--- src/rtl/reg_ram_scan_if.sv ---
// Host register RAM port as seen by the scanner: address, write enable,
// write data and the synchronous read data returned one cycle later.
`timescale 1ns/1ps
interface reg_ram_scan_if #(
    parameter int DW = 32,
    parameter int AW = 8
);
    logic [AW-1:0] reg_ram_addr;
    logic          reg_ram_wr;
    logic [DW-1:0] reg_ram_d;
    logic [DW-1:0] reg_ram_q;

    modport master (
        output reg_ram_addr,
        output reg_ram_wr,
        output reg_ram_d,
        input  reg_ram_q
    );

    modport slave (
        input  reg_ram_addr,
        input  reg_ram_wr,
        input  reg_ram_d,
        output reg_ram_q
    );
endinterface

--- src/rtl/reg_ram_scan.sv ---
// Register-RAM scanner. Polls the flags word; when the host raises bit0 it
// reads NUM_RD config words into a staging bank, writes NUM_WR status words,
// acknowledges by clearing bit0 and then publishes every config word on the
// same edge so consumers never observe a half-updated set.
`timescale 1ns/1ps
module reg_ram_scan #(
    parameter int                   DW         = 32,
    parameter int                   AW         = 8,
    parameter int                   NUM_RD     = 8,
    parameter int                   NUM_WR     = 2,
    parameter int                   FLAGS_ADDR = 0,
    parameter int                   BASE_RD    = 1,
    parameter int                   BASE_WR    = 16,
    parameter logic [NUM_RD*DW-1:0] CFG_INIT   = '0,
    parameter bit                   CLR_ON_ACK = 1'b1,
    // A zero-word status bus cannot be declared, so one unused slot is kept
    // when the write phase is disabled.
    localparam int                  WR_SLOTS   = (NUM_WR > 0) ? NUM_WR : 1
) (
    input  logic                   c,
    input  logic                   rst,
    input  logic                   en,
    reg_ram_scan_if.master         ram,
    input  logic [WR_SLOTS*DW-1:0] status_in,
    output logic [DW-1:0]          flags,
    output logic [NUM_RD*DW-1:0]   cfg,
    output logic                   cfg_update,
    output logic                   busy
);

    // The index counts RD cycles 0..NUM_RD and WR cycles 0..NUM_WR-1.
    localparam int CNT_MAX = (NUM_RD > NUM_WR) ? NUM_RD : NUM_WR;
    localparam int IW      = $clog2(CNT_MAX + 1);
    localparam logic [IW-1:0] RD_LAST = IW'(NUM_RD);
    localparam logic [IW-1:0] WR_LAST = IW'(WR_SLOTS - 1);

    typedef enum logic [2:0] {
        ST_IDLE   = 3'd0,
        ST_CHECK  = 3'd1,
        ST_RD     = 3'd2,
        ST_WR     = 3'd3,
        ST_ACK    = 3'd4,
        ST_COMMIT = 3'd5
    } state_t;

    state_t                state_r;
    state_t                state_nxt_s;
    logic [IW-1:0]         idx_r;
    logic [IW-1:0]         idx_nxt_s;
    logic [DW-1:0]         flags_r;
    logic [NUM_RD*DW-1:0]  stage_r;
    logic [NUM_RD*DW-1:0]  cfg_r;
    logic [DW-1:0]         status_word_s;
    logic [AW-1:0]         addr_s;
    logic                  wr_s;
    logic [DW-1:0]         d_s;
    logic                  go_s;

    assign go_s = (state_r == ST_CHECK) && ram.reg_ram_q[0];

    // Scan sequencing: next state and phase index
    always_comb begin
        state_nxt_s = state_r;
        idx_nxt_s   = idx_r;
        case (state_r)
            ST_IDLE: begin
                if (en) begin
                    state_nxt_s = ST_CHECK;
                end else begin
                    state_nxt_s = ST_IDLE;
                end
            end
            ST_CHECK: begin
                if (go_s) begin
                    state_nxt_s = ST_RD;
                    idx_nxt_s   = '0;
                end else begin
                    state_nxt_s = ST_IDLE;
                end
            end
            ST_RD: begin
                if (idx_r == RD_LAST) begin
                    idx_nxt_s = '0;
                    if (NUM_WR == 0) begin
                        state_nxt_s = ST_ACK;
                    end else begin
                        state_nxt_s = ST_WR;
                    end
                end else begin
                    idx_nxt_s = idx_r + IW'(1);
                end
            end
            ST_WR: begin
                if (idx_r == WR_LAST) begin
                    idx_nxt_s   = '0;
                    state_nxt_s = ST_ACK;
                end else begin
                    idx_nxt_s = idx_r + IW'(1);
                end
            end
            ST_ACK: begin
                state_nxt_s = ST_COMMIT;
            end
            ST_COMMIT: begin
                state_nxt_s = ST_IDLE;
            end
            default: begin
                state_nxt_s = ST_IDLE;
                idx_nxt_s   = '0;
            end
        endcase
    end

    // Status word selected by the write index, sampled live during WR
    always_comb begin
        status_word_s = '0;
        for (int j = 0; j < WR_SLOTS; j++) begin
            status_word_s = status_word_s |
                (status_in[j*DW +: DW] & {DW{idx_r == IW'(j)}});
        end
    end

    // RAM port decode: flags address whenever no read or write is in flight
    always_comb begin
        addr_s = AW'(FLAGS_ADDR);
        wr_s   = 1'b0;
        d_s    = '0;
        case (state_r)
            ST_RD: begin
                if (idx_r != RD_LAST) begin
                    addr_s = AW'(BASE_RD) + AW'(idx_r);
                end else begin
                    addr_s = AW'(FLAGS_ADDR);
                end
            end
            ST_WR: begin
                addr_s = AW'(BASE_WR) + AW'(idx_r);
                wr_s   = 1'b1;
                d_s    = status_word_s;
            end
            ST_ACK: begin
                if (CLR_ON_ACK) begin
                    wr_s = 1'b1;
                    d_s  = {flags_r[DW-1:1], 1'b0};
                end else begin
                    wr_s = 1'b0;
                end
            end
            default: begin
                addr_s = AW'(FLAGS_ADDR);
            end
        endcase
    end

    // State, index and flags capture
    always_ff @(posedge c) begin
        if (rst) begin
            state_r <= ST_IDLE;
            idx_r   <= '0;
            flags_r <= '0;
        end else begin
            state_r <= state_nxt_s;
            idx_r   <= idx_nxt_s;
            if (go_s) begin
                flags_r <= ram.reg_ram_q;
            end
        end
    end

    // Staging bank: RD cycle k captures the word addressed in cycle k-1
    always_ff @(posedge c) begin
        if (rst) begin
            stage_r <= CFG_INIT;
        end else if (state_r == ST_RD) begin
            for (int i = 0; i < NUM_RD; i++) begin
                if (idx_r == IW'(i + 1)) begin
                    stage_r[i*DW +: DW] <= ram.reg_ram_q;
                end
            end
        end
    end

    // Atomic publish of the whole staging bank
    always_ff @(posedge c) begin
        if (rst) begin
            cfg_r <= CFG_INIT;
        end else if (state_r == ST_COMMIT) begin
            cfg_r <= stage_r;
        end
    end

    assign ram.reg_ram_addr = addr_s;
    assign ram.reg_ram_wr   = wr_s;
    assign ram.reg_ram_d    = d_s;
    assign flags            = flags_r;
    assign cfg              = cfg_r;
    assign cfg_update       = (state_r == ST_COMMIT);
    assign busy             = go_s || (state_r == ST_RD) || (state_r == ST_WR) ||
                              (state_r == ST_ACK) || (state_r == ST_COMMIT);

endmodule
--- src/flat_wrapper.sv ---
// flat-port wrapper written by rule: the top's interface ports become plain ports
module reg_ram_scan_flat 
#(
    parameter int                   DW         = 32,
    parameter int                   AW         = 8,
    parameter int                   NUM_RD     = 8,
    parameter int                   NUM_WR     = 2,
    parameter int                   FLAGS_ADDR = 0,
    parameter int                   BASE_RD    = 1,
    parameter int                   BASE_WR    = 16,
    parameter logic [NUM_RD*DW-1:0] CFG_INIT   = '0,
    parameter bit                   CLR_ON_ACK = 1'b1,
                                                                            
                                        
    localparam int                  WR_SLOTS   = (NUM_WR > 0) ? NUM_WR : 1
)
  (c, rst, en, status_in, flags, cfg, cfg_update, busy, ram_reg_ram_addr, ram_reg_ram_wr, ram_reg_ram_d, ram_reg_ram_q);
  reg_ram_scan_if #(.DW(DW), .AW(AW)) ram_i ();
  input  logic c;
  input  logic rst;
  input  logic en;
  input  logic [WR_SLOTS*DW-1:0] status_in;
  output logic [DW-1:0] flags;
  output logic [NUM_RD*DW-1:0] cfg;
  output logic cfg_update;
  output logic busy;
  output wire logic [$bits(ram_i.reg_ram_addr)-1:0] ram_reg_ram_addr;
  output wire logic [$bits(ram_i.reg_ram_wr)-1:0] ram_reg_ram_wr;
  output wire logic [$bits(ram_i.reg_ram_d)-1:0] ram_reg_ram_d;
  input wire logic [$bits(ram_i.reg_ram_q)-1:0] ram_reg_ram_q;
  assign ram_reg_ram_addr = ram_i.reg_ram_addr;
  assign ram_reg_ram_wr = ram_i.reg_ram_wr;
  assign ram_reg_ram_d = ram_i.reg_ram_d;
  assign ram_i.reg_ram_q = ram_reg_ram_q;
  reg_ram_scan #(.DW(DW), .AW(AW), .NUM_RD(NUM_RD), .NUM_WR(NUM_WR), .FLAGS_ADDR(FLAGS_ADDR), .BASE_RD(BASE_RD), .BASE_WR(BASE_WR), .CFG_INIT(CFG_INIT), .CLR_ON_ACK(CLR_ON_ACK)) u_core (.c(c), .rst(rst), .en(en), .ram(ram_i), .status_in(status_in), .flags(flags), .cfg(cfg), .cfg_update(cfg_update), .busy(busy));
endmodule
--- config.mk ---
export PLATFORM = ihp-sg13g2
export DESIGN_NAME = reg_ram_scan_flat
export DESIGN_NICKNAME = d
export VERILOG_FILES = /design/src/rtl/reg_ram_scan_if.sv /design/src/rtl/reg_ram_scan.sv /design/src/flat_wrapper.sv
export SDC_FILE = /design/constraint.sdc
export NUM_CORES = 1
export LEC_CHECK = 0
export ABC_AREA = 1
export BUFFER_PORTS_ARGS = -buffer_cell sg13g2_buf_2
export CAP_MARGIN = 0
export CORE_AREA = 20 20 373 376
export DETAILED_ROUTE_END_ITERATION = 10
export DIE_AREA = 0 0 393 396
export GPL_TIMING_DRIVEN = 1
export PLACE_DENSITY_LB_ADDON = 0.08
export SLEW_MARGIN = 10
export SYNTH_ARGS = -nofsm -noshare
export SYNTH_HDL_FRONTEND = slang
export SYNTH_SLANG_ARGS = --single-unit
--- constraint.sdc ---
create_clock -name c -period 1.3 [get_ports c]
set_input_delay 0.065 -clock c [delete_from_list [all_inputs] [get_ports c]]
set_output_delay 0.065 -clock c [all_outputs]
set_load 0.02 [all_outputs]
# Word level (Yosys, flattened, before mapping)
# Index checks and enable logic that the tools add are counted.
# word_totals
input_bits	99
out_inout_bits	331
memories	0
reg_bits	551
mem_bits_ro	0
latchBits	0
ram_bits	0
# op_classes
magnitude_cmp	0
mul	0
n_div	0
reduce_logical	19
n_mux	13
eq_ne	17
shifts	0
bitwise	4
n_addsub	3
# ops
cell	count
$and A32 B32 Y32	2
$pmux W32 S2	1
$or A32 B32 Y32	1
$reduce_and A2 Y1	10
$eq A4 B3 Y1 const B	4
$pmux W4 S4	1
$pmux W8 S2	1
$pmux W3 S5	1
$mux W4	3
$eq A4 B2 Y1 const B	2
$mux W8	1
$add A5 B4 Y6 const A	1
$eq A3 B2 Y1 const B	2
$eq A3 B3 Y1 const B	2
$mux W3	2
$add A1 B4 Y5 const A	1
$add A4 B1 Y4 const B	1
$eq A4 B1 Y1 const B	1
$eq A4 B4 Y1 const B	1
$logic_not A4 Y1	1
$logic_or A1 B1 Y1	4
$ne A2 B1 Y1 const B	2
$ne A4 B4 Y1 const B	1
$eq A3 B1 Y1 const B	1
other kinds (8)	9

# Longest topological paths before layout
# Gate-level depths: netlist of run 1.
# depth
ltp_word	6
depth_mapped	11
depth_no_buf	7

# Least setup slack after synthesis of run 1
# OpenSTA, ideal clock, no wires.
# synth_path
kind	register to register
start	register u_core.state_r[1]
end	register u_core.stage_r[10]
required_time_ps	1169
arrival_ps	857
slack_ps	312
path_stages_with_launch	12
path_cell_list	dfrbpq_1 > buf_8 > inv_4 > nor3_2 > buf_8 > inv_8 > nor2_2 > buf_8 > inv_8 > buf_16 > nor2_2 > nor3_2
# synth_via
elab_chain_cells	2
# synth_rtl
element	line_no	rtl
from (decl)	reg_ram_scan.sv:46	state_t state_r;
from (signal assigned)	reg_ram_scan.sv:162	state_r <= state_nxt_s;
$eq A3 B2 Y1	reg_ram_scan.sv:174	end else if (state_r == ST_RD) begin
$reduce_and A2 Y1 (no line)	-	
to (signal, indexed assignment)	reg_ram_scan.sv:177	stage_r[i*DW +: DW] <= ram.reg_ram_q;
to (decl)	reg_ram_scan.sv:51	logic [NUM_RD*DW-1:0] stage_r;
# No other way between the ends.
# A chain may end at the register's enable or synchronous reset.

# Final worst setup path of run 1
# layout_path
start	register u_core.idx_r[3]
end	output ram_reg_ram_d[19]
# layout_via
elab_chain_cells	4
elab_cells_between_ends	6
classes_between	1 x eq/ne; 1 x mux; 3 x bitwise; 1 x reduce/logical
# layout_rtl
element	line_no	rtl
from (decl)	reg_ram_scan.sv:48	logic [IW-1:0] idx_r;
from (signal assigned)	reg_ram_scan.sv:163	idx_r <= idx_nxt_s;
$eq A4 B1 Y1 or $logic_not A4 Y1 (tied branches)	reg_ram_scan.sv:119	(status_in[j*DW +: DW] & {DW{idx_r == IW'(j)}});
$and A32 B32 Y32	reg_ram_scan.sv:119	
$or A32 B32 Y32 *	reg_ram_scan.sv:118	status_word_s = status_word_s |
$pmux W32 S2 *	reg_ram_scan.sv:128	case (state_r)
to (decl)	flat_wrapper.sv:29	output wire logic [$bits(ram_i.reg_ram_d)-1:0] ram_reg_ram_d;
# Mark *: on every way between the ends. The rest lies on a longest branch, timed or not.

==> results of run 1 <==
power groups by stage:
| stage | registers (mW) | clock network (mW) | logic [mW] |
|---|---|---|---|
| after floorplan | 23.5 | 0 | 1.02 |
| after global placement | 23.5 | 0 | 1.77 |
| after detailed placement | 23.5 | 0 | 1.78 |
| after CTS | 23.3 | 16.4 | 1.86 |
| after global routing | 23.3 | 17.0 | 2.15 |
| final | 23.3 | 16.2 | 1.93 |
final cells by class:
cell class | count | area [um^2] | area share
Sequential cell | 551 | 27000 | 0.433
Multi-Input combinational cell | 1600 | 16600 | 0.266
Timing Repair Buffer | 868 | 8460 | 0.136
Clock buffer | 97 | 4400 | 0.0706
Tie cell | 554 | 4020 | 0.0645
Inverter | 313 | 1850 | 0.0297
Clock inverter | 1 | 5.44 | 0.0000873
logic make-up after synthesis:
| family | count (synthesis) | share of synthesized area |
|---|---|---|
| other cells | 2 | 0.000294 |
| simple gates | 1043 | 0.233 |
| flops | 551 | 0.547 |
| compound gates | 556 | 0.102 |
| buf+inv | 557 | 0.117 |
| xor+xnor | 1 | 0.000294 |
cell usage in the layout, fill, tap and decap left out, drive strengths merged:
cell type    Yosys  layout
dlygate4sd3      0      24
nand2b           1       1
nor3           323     323
dfrbpq         551     551
xnor2            1       1
buf            244     941
a21oi          263     263
a21o             1       1
nand2          148     148
tielo            1       3
or2              1       1
a22oi            1       1
and2             1       1
nor2           561     561
inv            313     314
nand3            6       6
tiehi            1     551
o21ai          291     291
nand4            1       1
nor2b            1       1
per-stage QoR:
step	TNS (ns)	utilization	cells
2_1_floorplan	0	-	3262
3_5_place_dp	-0.292	0.458	3818
3_3_place_gp	-0.0230	0.458	3818
5_1_grt	-5.61	0.503	3984
6_report	-1.12	0.503	3984
4_1_cts	-2.76	0.497	3950
worst max-delay path by stage:
stage / startpoint / to / depth (start not counted) / slack (ns)
after floorplan: u_core.state_r[1] / u_core.stage_r[10] / 11 / 0.31
after global placement: u_core.state_r[1] / u_core.stage_r[106] / 8 / -0.009
after detailed placement: u_core.state_r[1] / u_core.stage_r[106] / 8 / -0.03
after CTS: u_core.idx_r[2] / ram_reg_ram_d[15] / 9 / -0.12
after global routing: u_core.idx_r[3] / ram_reg_ram_d[19] / 9 / -0.21
final: u_core.idx_r[3] / ram_reg_ram_d[19] / 9 / -0.07
repair_timing:
| item | in CTS | in global routing |
|---|---|---|
| endpoints found under the setup margin | 54 | 90 |
| setup buffers | 28 | 18 |
| resized for setup | 50 | 44 |
| hold buffers | 6 | 18 |
| cloned | 0 | 0 |
| endpoints found under the hold margin | 7 | 28 |
| pin swaps | 14 | 13 |
state kept, by name, indices dropped and copies added (netlist names):
name            count
u_core.cfg        256
u_core.stage_r    256
u_core.flags       32
u_core.idx_r        4
u_core.state_r      3
worst max-delay path, cell delays in order (launching register included):
cell	delay (ns)
sg13g2_dfrbpq_2	0.19
sg13g2_nor2_2	0.08
sg13g2_buf_1	0.09
sg13g2_nand2_2	0.07
sg13g2_buf_8	0.11
sg13g2_buf_8	0.09
sg13g2_o21ai_1	0.14
sg13g2_nand2_1	0.09
sg13g2_nand2_2	0.05
sg13g2_buf_8	0.08
layer usage:
| layer | track usage | vias up | share of wire |
|---|---|---|---|
| Metal5 | 0 | - | 0 |
| Metal4 | 0.00125 | 0 | 0.014 |
| Metal3 | 0.166 | 226 | 0.45 |
| Metal2 | 0.238 | 9256 | 0.53 |
| Metal1 | - | 11100 | - |
==> results by stage, run 1 <==
Route:
- For this run, design rule violations remaining after detail routing come to 0.
- Detailed routing placed a total of between 50000 and 60000 um of wire on Metal3.
- The Metal2 layer wirelength in the final routing is ~65000 um.
- Dividing the detail-routed wire length by the instance count gives a little over 30 um.
- The antenna violation net count after detailed routing is 0.
- The first routing iteration left around 850 violations.
- The total routed wirelength is 122000 um.
- The post-detailed-route via-to-cell ratio is 5.17.
- The first-pass iteration count of the detailed router is 4.
- The detailed router placed slightly above 20000 vias in this run.
- The routed length on Metal4 is 1770 um.

STA:
- Of the available clock period, the critical path in the final layout requires 1.06.
- The final worst hold slack is 0.0608 ns.
- The count of final max-slew check failures was 0.
- Setup violations remaining at the end of the flow were counted as 32.
- Setup repair after global routing could not meet its margin everywhere.
- The maximum clock frequency is roughly 730 MHz.
- The worst setup margin is -0.0747 ns.
- The number of max-fanout violations in the final report is 1.
- The smallest clock period supported by the final layout is computed as between 1 and 1.5 ns.
- The headroom to the max-slew limit is 0.829.
- The final number of hold-violating endpoints is 0.
- Clock skew on the completed layout was measured at 0.0431 ns.
- The actual transition at the worst max-transition pin is 0.429 ns.

Hold path:
- Counting instances, the worst hold path has a depth of 5.
- The min-delay analysis places its worst path in the category input pin to flop.
- The path with the worst hold slack has its endpoint at u_core.state_r[0].
- The startpoint identified for the worst hold timing path is en.

Place:
- During placement, the flow inserted port buffers numbering 426.
- Summing all placed instances gives a cell area of ~57000 um^2.
- The congestion estimate from routability-driven global placement came to about 0.53.
- The worst slack after detailed placement is -0.0290 ns.
- Once detailed placement completed, the half-perimeter wirelength came to just over 90000 um.

Synth:
- The cell area after synthesis is between 40000 and 50000 um^2.
- The most used flip-flop cell after synthesis is sg13g2_dfrbpq_1.
- By count the netlist is led by 551 x sg13g2_dfrbpq_1, 427 x sg13g2_nor2_2, 296 x sg13g2_inv_1.
- The average instance in the mapped netlist occupies roughly 18 um^2.
- The number of unique standard cell types used by synthesis is 29.
- Synthesis handed over a netlist of about 2700 instances.
- The number of storage elements in the synthesis netlist is around 550.
- Among all cell types in the netlist, the one instantiated most often is sg13g2_dfrbpq_1.
- sg13g2_dfrbpq_1 takes more of the synthesized area than any other cell.
- The number of warnings issued by yosys is 1.
- The fraction of synthesized cell area taken by the top area cell type is 0.547.
- The part of the Yosys area used for sequential elements is 0.547.
- After synthesis, the cell types taking the most area are sg13g2_dfrbpq_1 55%, sg13g2_nor2_2 9.4%, sg13g2_nor3_2 8.0%, sg13g2_o21ai_1 5.4%, sg13g2_a21oi_1 4.8%.

Outcome:
- The flow ran to the end, but the final reports show violations.
- The checks that failed: fanout limit, setup timing.

Critical path:
- The worst register-to-register path has a depth of 9.
- In this run the worst path has a maximum fanout of 8.
- The critical path is of the flop to primary output type.
- The flop-to-flop setup slack is 0 ns.
- The startpoint of the most critical register-to-register path is u_core.idx_r[2].
- In this run the critical register-to-register path is captured at u_core.stage_r[217].
- The critical path required time is around 1.2 ns.
- The worst endpoint data arrival time is 1.31 ns.
- STA classifies the critical path endpoint as a primary output.
- STA classifies the critical path startpoint as a flop.

Power and ir drop:
- Cell internal power was estimated by the tool at 34.6 mW.
- Dividing total power by cell area gives a power density of around 660 nW/um^2.
- After layout, the design draws a total of between 40 and 50 mW.
- The share of total power dissipated in the clock network is 0.391.
- The static leakage is around 4200 nW.
- The maximum VDD drop is 19000 uV.
- Of the total power, the share spent switching nets is 0.163.
- In this run the power spent charging and discharging nets is about 6.8 mW.
- The share of total power dissipated in combinational logic is 0.047.
- The register share of total power is 0.563.

Floorplan:
- The floorplan step defined a die boundary enclosing around 160000 um^2.
- The total area inside the core boundary comes to 124000 um^2.
- The number of I/O pins is 430.
- In this run the vertical extent of the chip is 396 um.
- The die is ~390 um wide.
- Across the placement rows, the number of tap cells is 0.
- The initial utilization of the core area, before any placement, comes to 0.398.
- The initialized floorplan defines 93 standard-cell rows.

Global route:
- For this run, the total global-route usage over all layers was measured as 0.0997.
- The first global-routing pass estimated 174000 um of wire.
- The number of antenna violations at the first check in global routing was 1.
- Global routing finished with a remaining overflow of 0.
- Entering global routing, the biggest net connects 17 pins.
- The number of global-route vias before repair is around 22000.

Cells and area:
- The number of nets in the final layout is roughly 4000.
- The layout has 7169 filler cells.
- The proportion of layout cells with a drive suffix above 1 is 0.351.
- After routing the design area is approximately 62000 um^2.
- The repair_antennas step left the layout with diodes totalling 0.
- The area added between synthesis and finish is 26.4%.

Clocking:
- The clock net in this run drives a total of roughly 550 sinks.
- The clock-pin slew of the registers on the worst-case setup and hold paths is 0.02 ns.
- The maximum count of clock buffers along a single path is 3.
- The CTS tree is done.
- The root cell of the clock tree is sg13g2_buf_16.
- The clock reaches the later pin of the worst-skew pair after between 0.3 and 0.4 ns.
- The CTS buffer count is 86.
- The number of levels in the clock H-tree is 4.

Run:
- Across the run, the number of max-cap violations was 0.
(Power assumes the default switching activity.)
==> run 2: changes to the inputs <==
--- a/config.mk
+++ b/config.mk
@@ -8,9 +8,9 @@
 export ABC_AREA = 1
 export BUFFER_PORTS_ARGS = -buffer_cell sg13g2_buf_2
 export CAP_MARGIN = 0
-export CORE_AREA = 20 20 373 376
+export CORE_AREA = 20 20 339 342
 export DETAILED_ROUTE_END_ITERATION = 10
-export DIE_AREA = 0 0 393 396
+export DIE_AREA = 0 0 359 362
 export GPL_TIMING_DRIVEN = 1
 export PLACE_DENSITY_LB_ADDON = 0.08
 export SLEW_MARGIN = 10
==> run 2 against run 1 <==
The flow still finishes with violations (fanout limit, setup timing). Combinational power up 3%. Hold slack improved by 0.0015 ns. Routed wire length shrank 2.9%. Clock power about the same. Critical endpoint is now ram_reg_ram_addr[3].
==> results by stage, run 2 (synthesis results as in run 1) <==
Outcome:
- The flow ran to the end, but the final reports show violations.
- The checks that failed: fanout limit, setup timing.

Floorplan:
- The number of standard-cell rows in the floorplan came to 84 (-9.7%).
- The die outline height was 362 um (-8.6%).
- The starting density of the core is 0.487 (+0.0897).
- The area of the die is 130000 um^2 (-16%).
- The die width was 359 um (-8.7%).
- The number of I/O pins is 430 (unchanged).
- The count of inserted tapcells is 0 (unchanged).
- The standard cell core area is 101000 um^2 (-18%).

Critical path:
- In this run the critical register-to-register path is captured at u_core.stage_r[56].
- STA classifies the critical path endpoint as a primary output.
- The critical path required time is 1.24 ns (about the same).
- The largest fanout on the critical path was 4 (-4).
- The worst setup path is launched from a flop.
- The startpoint identified for the worst register-to-register timing path is u_core.idx_r[3].
- The path depth of the worst reg2reg path is 10 (+1).
- The critical path is of the flop to primary output type.
- The flop-to-flop setup slack is 0.05 ns (+0.05 ns).
- The worst endpoint data arrival time came to 1.33 ns (+0.02 ns).
- The source of the critical timing path is u_core.idx_r[3].

STA:
- The count of final max-slew check failures is 0 (unchanged).
- The total of endpoints with negative setup slack in the final report is 32 (unchanged).
- The number of max-fanout violations in the final report is 1 (unchanged).
- The final number of hold-violating endpoints came to 0 (unchanged).
- Setup repair after global routing could not meet its margin everywhere.
- The clock tree skew after final layout is 0.0244 ns (-0.0187 ns).
- The worst setup margin came to -0.0927 ns (-0.0180 ns).
- The maximum clock frequency was 718 MHz (-1.3%).
- The period utilization was 1.07 (+0.0138).
- The shortest clock period the worst path allows after layout is 1.39 ns (+0.0180 ns).
- The actual transition at the worst max-transition pin is 0.392 ns (-0.0372 ns).
- The headroom to the max-slew limit was 0.844 (+0.0148).

Clocking:
- The CTS buffer count came to 86 (unchanged).
- The maximum count of clock buffers along a single path is 3 (unchanged).
- The tree is rooted in a sg13g2_buf_16.
- TritonCTS built the clock tree.
- The CTS sink count came to 551 (unchanged).
- The number of levels in the clock H-tree came to 4 (unchanged).
- The clock-pin slew of the registers on the worst-case setup and hold paths is 0.02 ns (about the same).
- The clock latency on the worst-skew pair is 0.35 ns (about the same).

Route:
- The Metal2 layer wirelength in the final routing is 57600 um (-11%).
- The number of design-rule violations left by the first detailed-router iteration came to 893 (+5.4%).
- The post-detailed-route via-to-cell ratio came to 5.26 (+1.7%).
- The via total after detailed routing is 21000 (+1.7%).
- The routed length on Metal4 is 2330 um (+31%).
- The routed wire length on Metal3 is 58700 um (+5.8%).
- The antenna violation net count after detailed routing is 0 (unchanged).
- The post-route DRC violation count was 0 (unchanged).
- The first-pass iteration count of the detailed router came to 5 (+1).
- The total routed wirelength is 119000 um (-2.9%).
- The routed wire length per instance is 29.8 um (-2.9%).

Global route:
- The leftover overflow at the end of global routing came to 0 (unchanged).
- The number of antenna violations at the first check in global routing is 1 (unchanged).
- The first-pass GRT wire length was 171000 um (-2.1%).
- The global router's overall resource usage is 0.116 (+0.0168).
- The number of global-route vias before repair is 22100 (+2.3%).
- The largest net degree at the start of global routing was 17 (unchanged).

Cells and area:
- The number of inserted diodes is 0 (unchanged).
- The proportion of layout cells with a drive suffix above 1 is 0.366 (+0.0153).
- The top cell types in the final layout, fill and taps aside, are 551 x sg13g2_tiehi, 544 x sg13g2_dfrbpq_1, 522 x sg13g2_buf_2.
- Relative to the synthesized area, the layout overhead comes to 27.0%.
- The number of nets in the final layout is 4073 (unchanged).
- The number of non-filler instances in the completed layout was 3984 (unchanged).
- The utilization of the core after routing came to 0.619 (+0.116).
- The most common cell after layout, fill and taps aside is sg13g2_tiehi.

Hold path:
- The path class of the tightest hold or removal check is input pin to flop.
- The depth of the worst hold-timing path is 3 (-2).
- The endpoint of the worst hold-timing path is u_core.stage_r[68].
- The startpoint of the tightest hold check path is ram_reg_ram_q[4].

Place:
- The weighted congestion at the end of routability-driven global placement came to 0.571 (+7.5%).
- The total of buffers placed on input and output ports was 426 (unchanged).
- The cell count after placement is 3834 (+0.42%).
- The half-perimeter wire length after placement is 92800 um (about the same).

Power and ir drop:
- The combinational cell fraction of total power is 0.048 (about the same).
- The static leakage is 2840 nW (-33%).
- The maximum VDD drop is 18500 uV (-2.6%).
- The register share of total power is 0.563 (about the same).
- The net switching share of the total power is 0.163 (-0.000896).
- The total power divided by cell area is 661 nW/um^2 (-0.48%).
- The clock group share of total power is 0.389 (-0.002).
- The internal portion of total power is 34.7 mW (about the same).
- The switching power came to 6.73 mW (-0.57%).

Run:
- The number of violations of the max-capacitance limit is 0 (unchanged).
run 2: worst max path at each step:
stage | to
floorplan | u_core.stage_r[10]
global placement | u_core.stage_r[20]
detailed placement | u_core.stage_r[150]
CTS | ram_reg_ram_d[18]
global route | ram_reg_ram_addr[3]
finish | ram_reg_ram_addr[3]
run 2: metal layers:
metal,global-route usage,share of wire,vias up
Metal5,0,0.000067,-
Metal2,0.257,0.49,9511
Metal1,-,-,11100
Metal3,0.211,0.49,318
Metal4,0.00116,0.020,2
run 2: cell type report:
cell class | instances | area (um^2)
clock inverter | 1 | 5.44
timing repair buffer | 868 | 8590
multi-input combinational | 1600 | 16800
tie | 554 | 4020
inverter | 313 | 1860
fill | 5117 | 38600
sequential | 551 | 27000
clock buffer | 97 | 4400
run 2: timing repair:
action | in CTS | in global routing
endpoints found under the hold margin | 10 | 5
hold buffers | 9 | 4
endpoints found under the setup margin | 41 | 168
resized for setup | 53 | 93
setup buffers | 29 | 16
pin swaps | 14 | 20
run 2: critical path, stage by stage (launching register included):
cell and delay, ns:
sg13g2_dfrbpq_2 0.20, sg13g2_buf_1 0.09, sg13g2_inv_2 0.05, sg13g2_nor2_1 0.08
sg13g2_nand2_2 0.12, sg13g2_nand2_2 0.07, sg13g2_nand2b_1 0.08, sg13g2_o21ai_1 0.16
sg13g2_buf_2 0.16
run 2: through the flow:
| stage | TNS (ns) | power (mW) | area (um^2) | setup WS (ns) | hold WS, ns |
|---|---|---|---|---|---|
| after global routing | -5.96 | 42.3 | 62600 | -0.208 | 0.000131 |
| after detailed placement | 0 | 25.2 | 56900 | 0.00943 | 0.277 |
| after floorplan | 0 | 24.5 | 53300 | 0.312 | 0.256 |
| final | -1.27 | 41.4 | 62600 | -0.0927 | 0.0622 |
| after global placement | 0 | 25.2 | 56900 | 0.0330 | 0.276 |
| after CTS | -5.46 | 41.4 | 61900 | -0.118 | 0.00916 |
run 2: power by group through the flow:
stage	sequential (mW)	combinational, mW	clock, mW
floorplan	23.5	1.02	0
global placement	23.5	1.74	0
detailed placement	23.5	1.76	0
CTS	23.3	1.86	16.2
global route	23.3	2.18	16.8
finish	23.3	1.99	16.1
==> run 3: changes to the inputs <==
--- a/config.mk
+++ b/config.mk
@@ -8,9 +8,9 @@
 export ABC_AREA = 1
 export BUFFER_PORTS_ARGS = -buffer_cell sg13g2_buf_2
 export CAP_MARGIN = 0
-export CORE_AREA = 20 20 339 342
+export CORE_AREA = 20 20 470 249
 export DETAILED_ROUTE_END_ITERATION = 10
-export DIE_AREA = 0 0 359 362
+export DIE_AREA = 0 0 490 269
 export GPL_TIMING_DRIVEN = 1
 export PLACE_DENSITY_LB_ADDON = 0.08
 export SLEW_MARGIN = 10
==> run 3 against run 2 <==
The flow still finishes with violations (fanout limit, setup timing). Combinational power is 2% lower. Sequential cell count stayed put. Critical path depth is 1 higher. Hold slack worse by 0.0041 ns. Critical path type unchanged.
==> results by stage, run 3 (synthesis results as in run 1) <==
Global route:
- The largest net degree at the start of global routing is 17 (unchanged).
- The global router's overall resource usage is 0.109 (-0.00768).
- The number of global-route vias before repair came to 21400 (-3.1%).
- The first-pass GRT wire length is 165000 um (-3.1%).
- The leftover overflow at the end of global routing was 0 (unchanged).
- The number of antenna violations at the first check in global routing is 0 (-1).

Floorplan:
- The starting density of the core is 0.492 (+0.00435).
- The die width was 490 um (+36%).
- The count of inserted tapcells came to 0 (unchanged).
- The area of the die is 132000 um^2 (+1.4%).
- The number of I/O pins was 430 (unchanged).
- The standard cell core area is 100000 um^2 (-0.88%).
- The die outline height is 269 um (-26%).
- The number of standard-cell rows in the floorplan is 59 (-30%).

Run:
- The number of violations of the max-capacitance limit is 0 (unchanged).

Route:
- The via total after detailed routing came to 20700 (-1.1%).
- The post-detailed-route via-to-cell ratio is 5.21 (-0.96%).
- The total routed wirelength was 114000 um (-3.7%).
- The routed wire length per instance is 28.7 um (-3.6%).
- The Metal2 layer wirelength in the final routing came to 64600 um (+12%).
- The first-pass iteration count of the detailed router is 5 (unchanged).
- The post-route DRC violation count is 0 (unchanged).
- The number of design-rule violations left by the first detailed-router iteration is 996 (+12%).
- The routed wire length on Metal3 is 47000 um (-20%).
- The routed length on Metal4 was 2600 um (+12%).
- The antenna violation net count after detailed routing came to 0 (unchanged).

Cells and area:
- The proportion of layout cells with a drive suffix above 1 is 0.364 (-0.00240).
- The utilization of the core after routing is 0.628 (+0.00878).
- The number of nets in the final layout is 4069 (-0.098%).
- The number of non-filler instances in the completed layout was 3980 (-0.10%).
- The final standard cell area without fillers was 63000 um^2 (+0.52%).
- The number of fillers in the final layout came to 5114 (-0.059%).
- The number of inserted diodes is 0 (unchanged).
- The most common cell after layout, fill and taps aside is sg13g2_tiehi.
- In the layout the commonest cells are 551 x sg13g2_tiehi, 544 x sg13g2_dfrbpq_1, 490 x sg13g2_buf_2.
- The area added between synthesis and finish is 27.7%.

STA:
- The count of final max-slew check failures came to 0 (unchanged).
- The actual transition at the worst max-transition pin came to 0.338 ns (-0.0546 ns).
- The final worst hold slack came to 0.0581 ns (-0.00413 ns).
- The shortest clock period the worst path allows after layout was 1.34 ns (-0.0481 ns).
- The period utilization is 1.03 (-0.0370).
- The worst setup margin came to -0.0446 ns (+0.0481 ns).
- The setup TNS is -0.443 ns (+0.830 ns).
- The total of endpoints with negative setup slack in the final report was 28 (-13%).
- The headroom to the max-slew limit came to 0.865 (+0.0218).
- The maximum clock frequency is 744 MHz (+3.6%).
- The number of max-fanout violations in the final report was 1 (unchanged).
- The clock tree skew after final layout is 0.00823 ns (-0.0162 ns).
- Setup repair after global routing could not meet its margin everywhere.
- The final number of hold-violating endpoints is 0 (unchanged).

Critical path:
- The worst setup path category is flop to primary output.
- The critical path required time came to 1.24 ns (about the same).
- The largest fanout on the critical path is 7 (+3).
- The flop-to-flop setup slack is 0.01 ns (-0.04 ns).
- STA classifies the critical path startpoint as a flop.
- STA classifies the critical path endpoint as a primary output.
- The worst endpoint data arrival time is 1.28 ns (-0.05 ns).

Clocking:
- The tree is rooted in a sg13g2_buf_16.
- The CTS buffer count came to 86 (unchanged).
- The maximum count of clock buffers along a single path is 3 (unchanged).
- The clock latency on the worst-skew pair came to 0.33 ns (-0.02 ns).
- The clock-pin slew of the registers on the worst-case setup and hold paths is 0.03 ns (about the same).
- The CTS sink count is 551 (unchanged).
- The CTS tree is done.
- The number of levels in the clock H-tree is 4 (unchanged).

Power and ir drop:
- The static leakage is 2760 nW (-2.8%).
- The post-route total power is 41.4 mW (+0.12%).
- The total power divided by cell area is 658 nW/um^2 (-0.40%).
- The maximum VDD drop was 18300 uV (-0.74%).

Place:
- The cell area reported after detailed placement is 56700 um^2 (-0.40%).
- The total of buffers placed on input and output ports is 426 (unchanged).
- The weighted congestion at the end of routability-driven global placement is 0.532 (-6.8%).
- The cell count after placement is 3824 (-0.26%).
- The half-perimeter wire length after placement was 86900 um (-6.4%).
- The worst slack after detailed placement is -0.0797 ns (-0.0891 ns).

Outcome:
- The run finished, with violations left.
- The checks that failed: fanout limit, setup timing.

Hold path:
- In this run the worst hold path is classified as input pin to flop.
-- run 3: power by group --
part           switching [mW]  internal [mW]  total, mW
logic                    1.32          0.632       1.95
registers              0.0832           23.2       23.3
clock network            5.37           10.8       16.2
-- run 3: cell type report --
| type | instances | area, um^2 | area share |
|---|---|---|---|
| inverter | 313 | 1840 | 0.0293 |
| tie | 554 | 4020 | 0.0639 |
| clock buffer | 97 | 4400 | 0.0699 |
| clock inverter | 1 | 5.44 | 0.0000864 |
| timing repair buffer | 864 | 8950 | 0.142 |
| multi-input combinational | 1600 | 16700 | 0.266 |
| sequential | 551 | 27000 | 0.429 |
-- run 3: final timing paths --
path,from,to,depth (start not counted)
max,u_core.idx_r[3],ram_reg_ram_d[12],9
min,en,u_core.state_r[0],5
max reg2reg,u_core.state_r[1],u_core.stage_r[168],10
min reg2reg,u_core.cfg[123],u_core.cfg[123],2
-- run 3: routing by layer --
| metal | share of wire | vias up | track usage |
|---|---|---|---|
| Metal3 | 0.41 | 334 | 0.166 |
| Metal5 | 0.00033 | - | 0 |
| Metal2 | 0.57 | 9300 | 0.280 |
| Metal4 | 0.023 | 2 | 0.000952 |
| Metal1 | - | 11100 | - |
-- run 3: timing repair --
| item | 4_1_cts | 5_1_grt |
|---|---|---|
| pin swaps | 16 | 36 |
| setup buffers | 41 | 24 |
| hold buffers | 3 | 0 |
| gates resized for setup | 76 | 144 |
| endpoints found under the setup margin | 45 | 310 |
| hold endpoints to repair | 6 | 0 |
-- run 3: worst max-delay path, stage by stage, from the launching register on --
cell and delay [ns]:
sg13g2_dfrbpq_2 0.18, sg13g2_nor2_2 0.07, sg13g2_buf_2 0.10, sg13g2_nand2_2 0.08
sg13g2_buf_8 0.11, sg13g2_buf_4 0.09, sg13g2_o21ai_1 0.11, sg13g2_nand2_1 0.07
sg13g2_nand2_1 0.04, sg13g2_buf_2 0.10
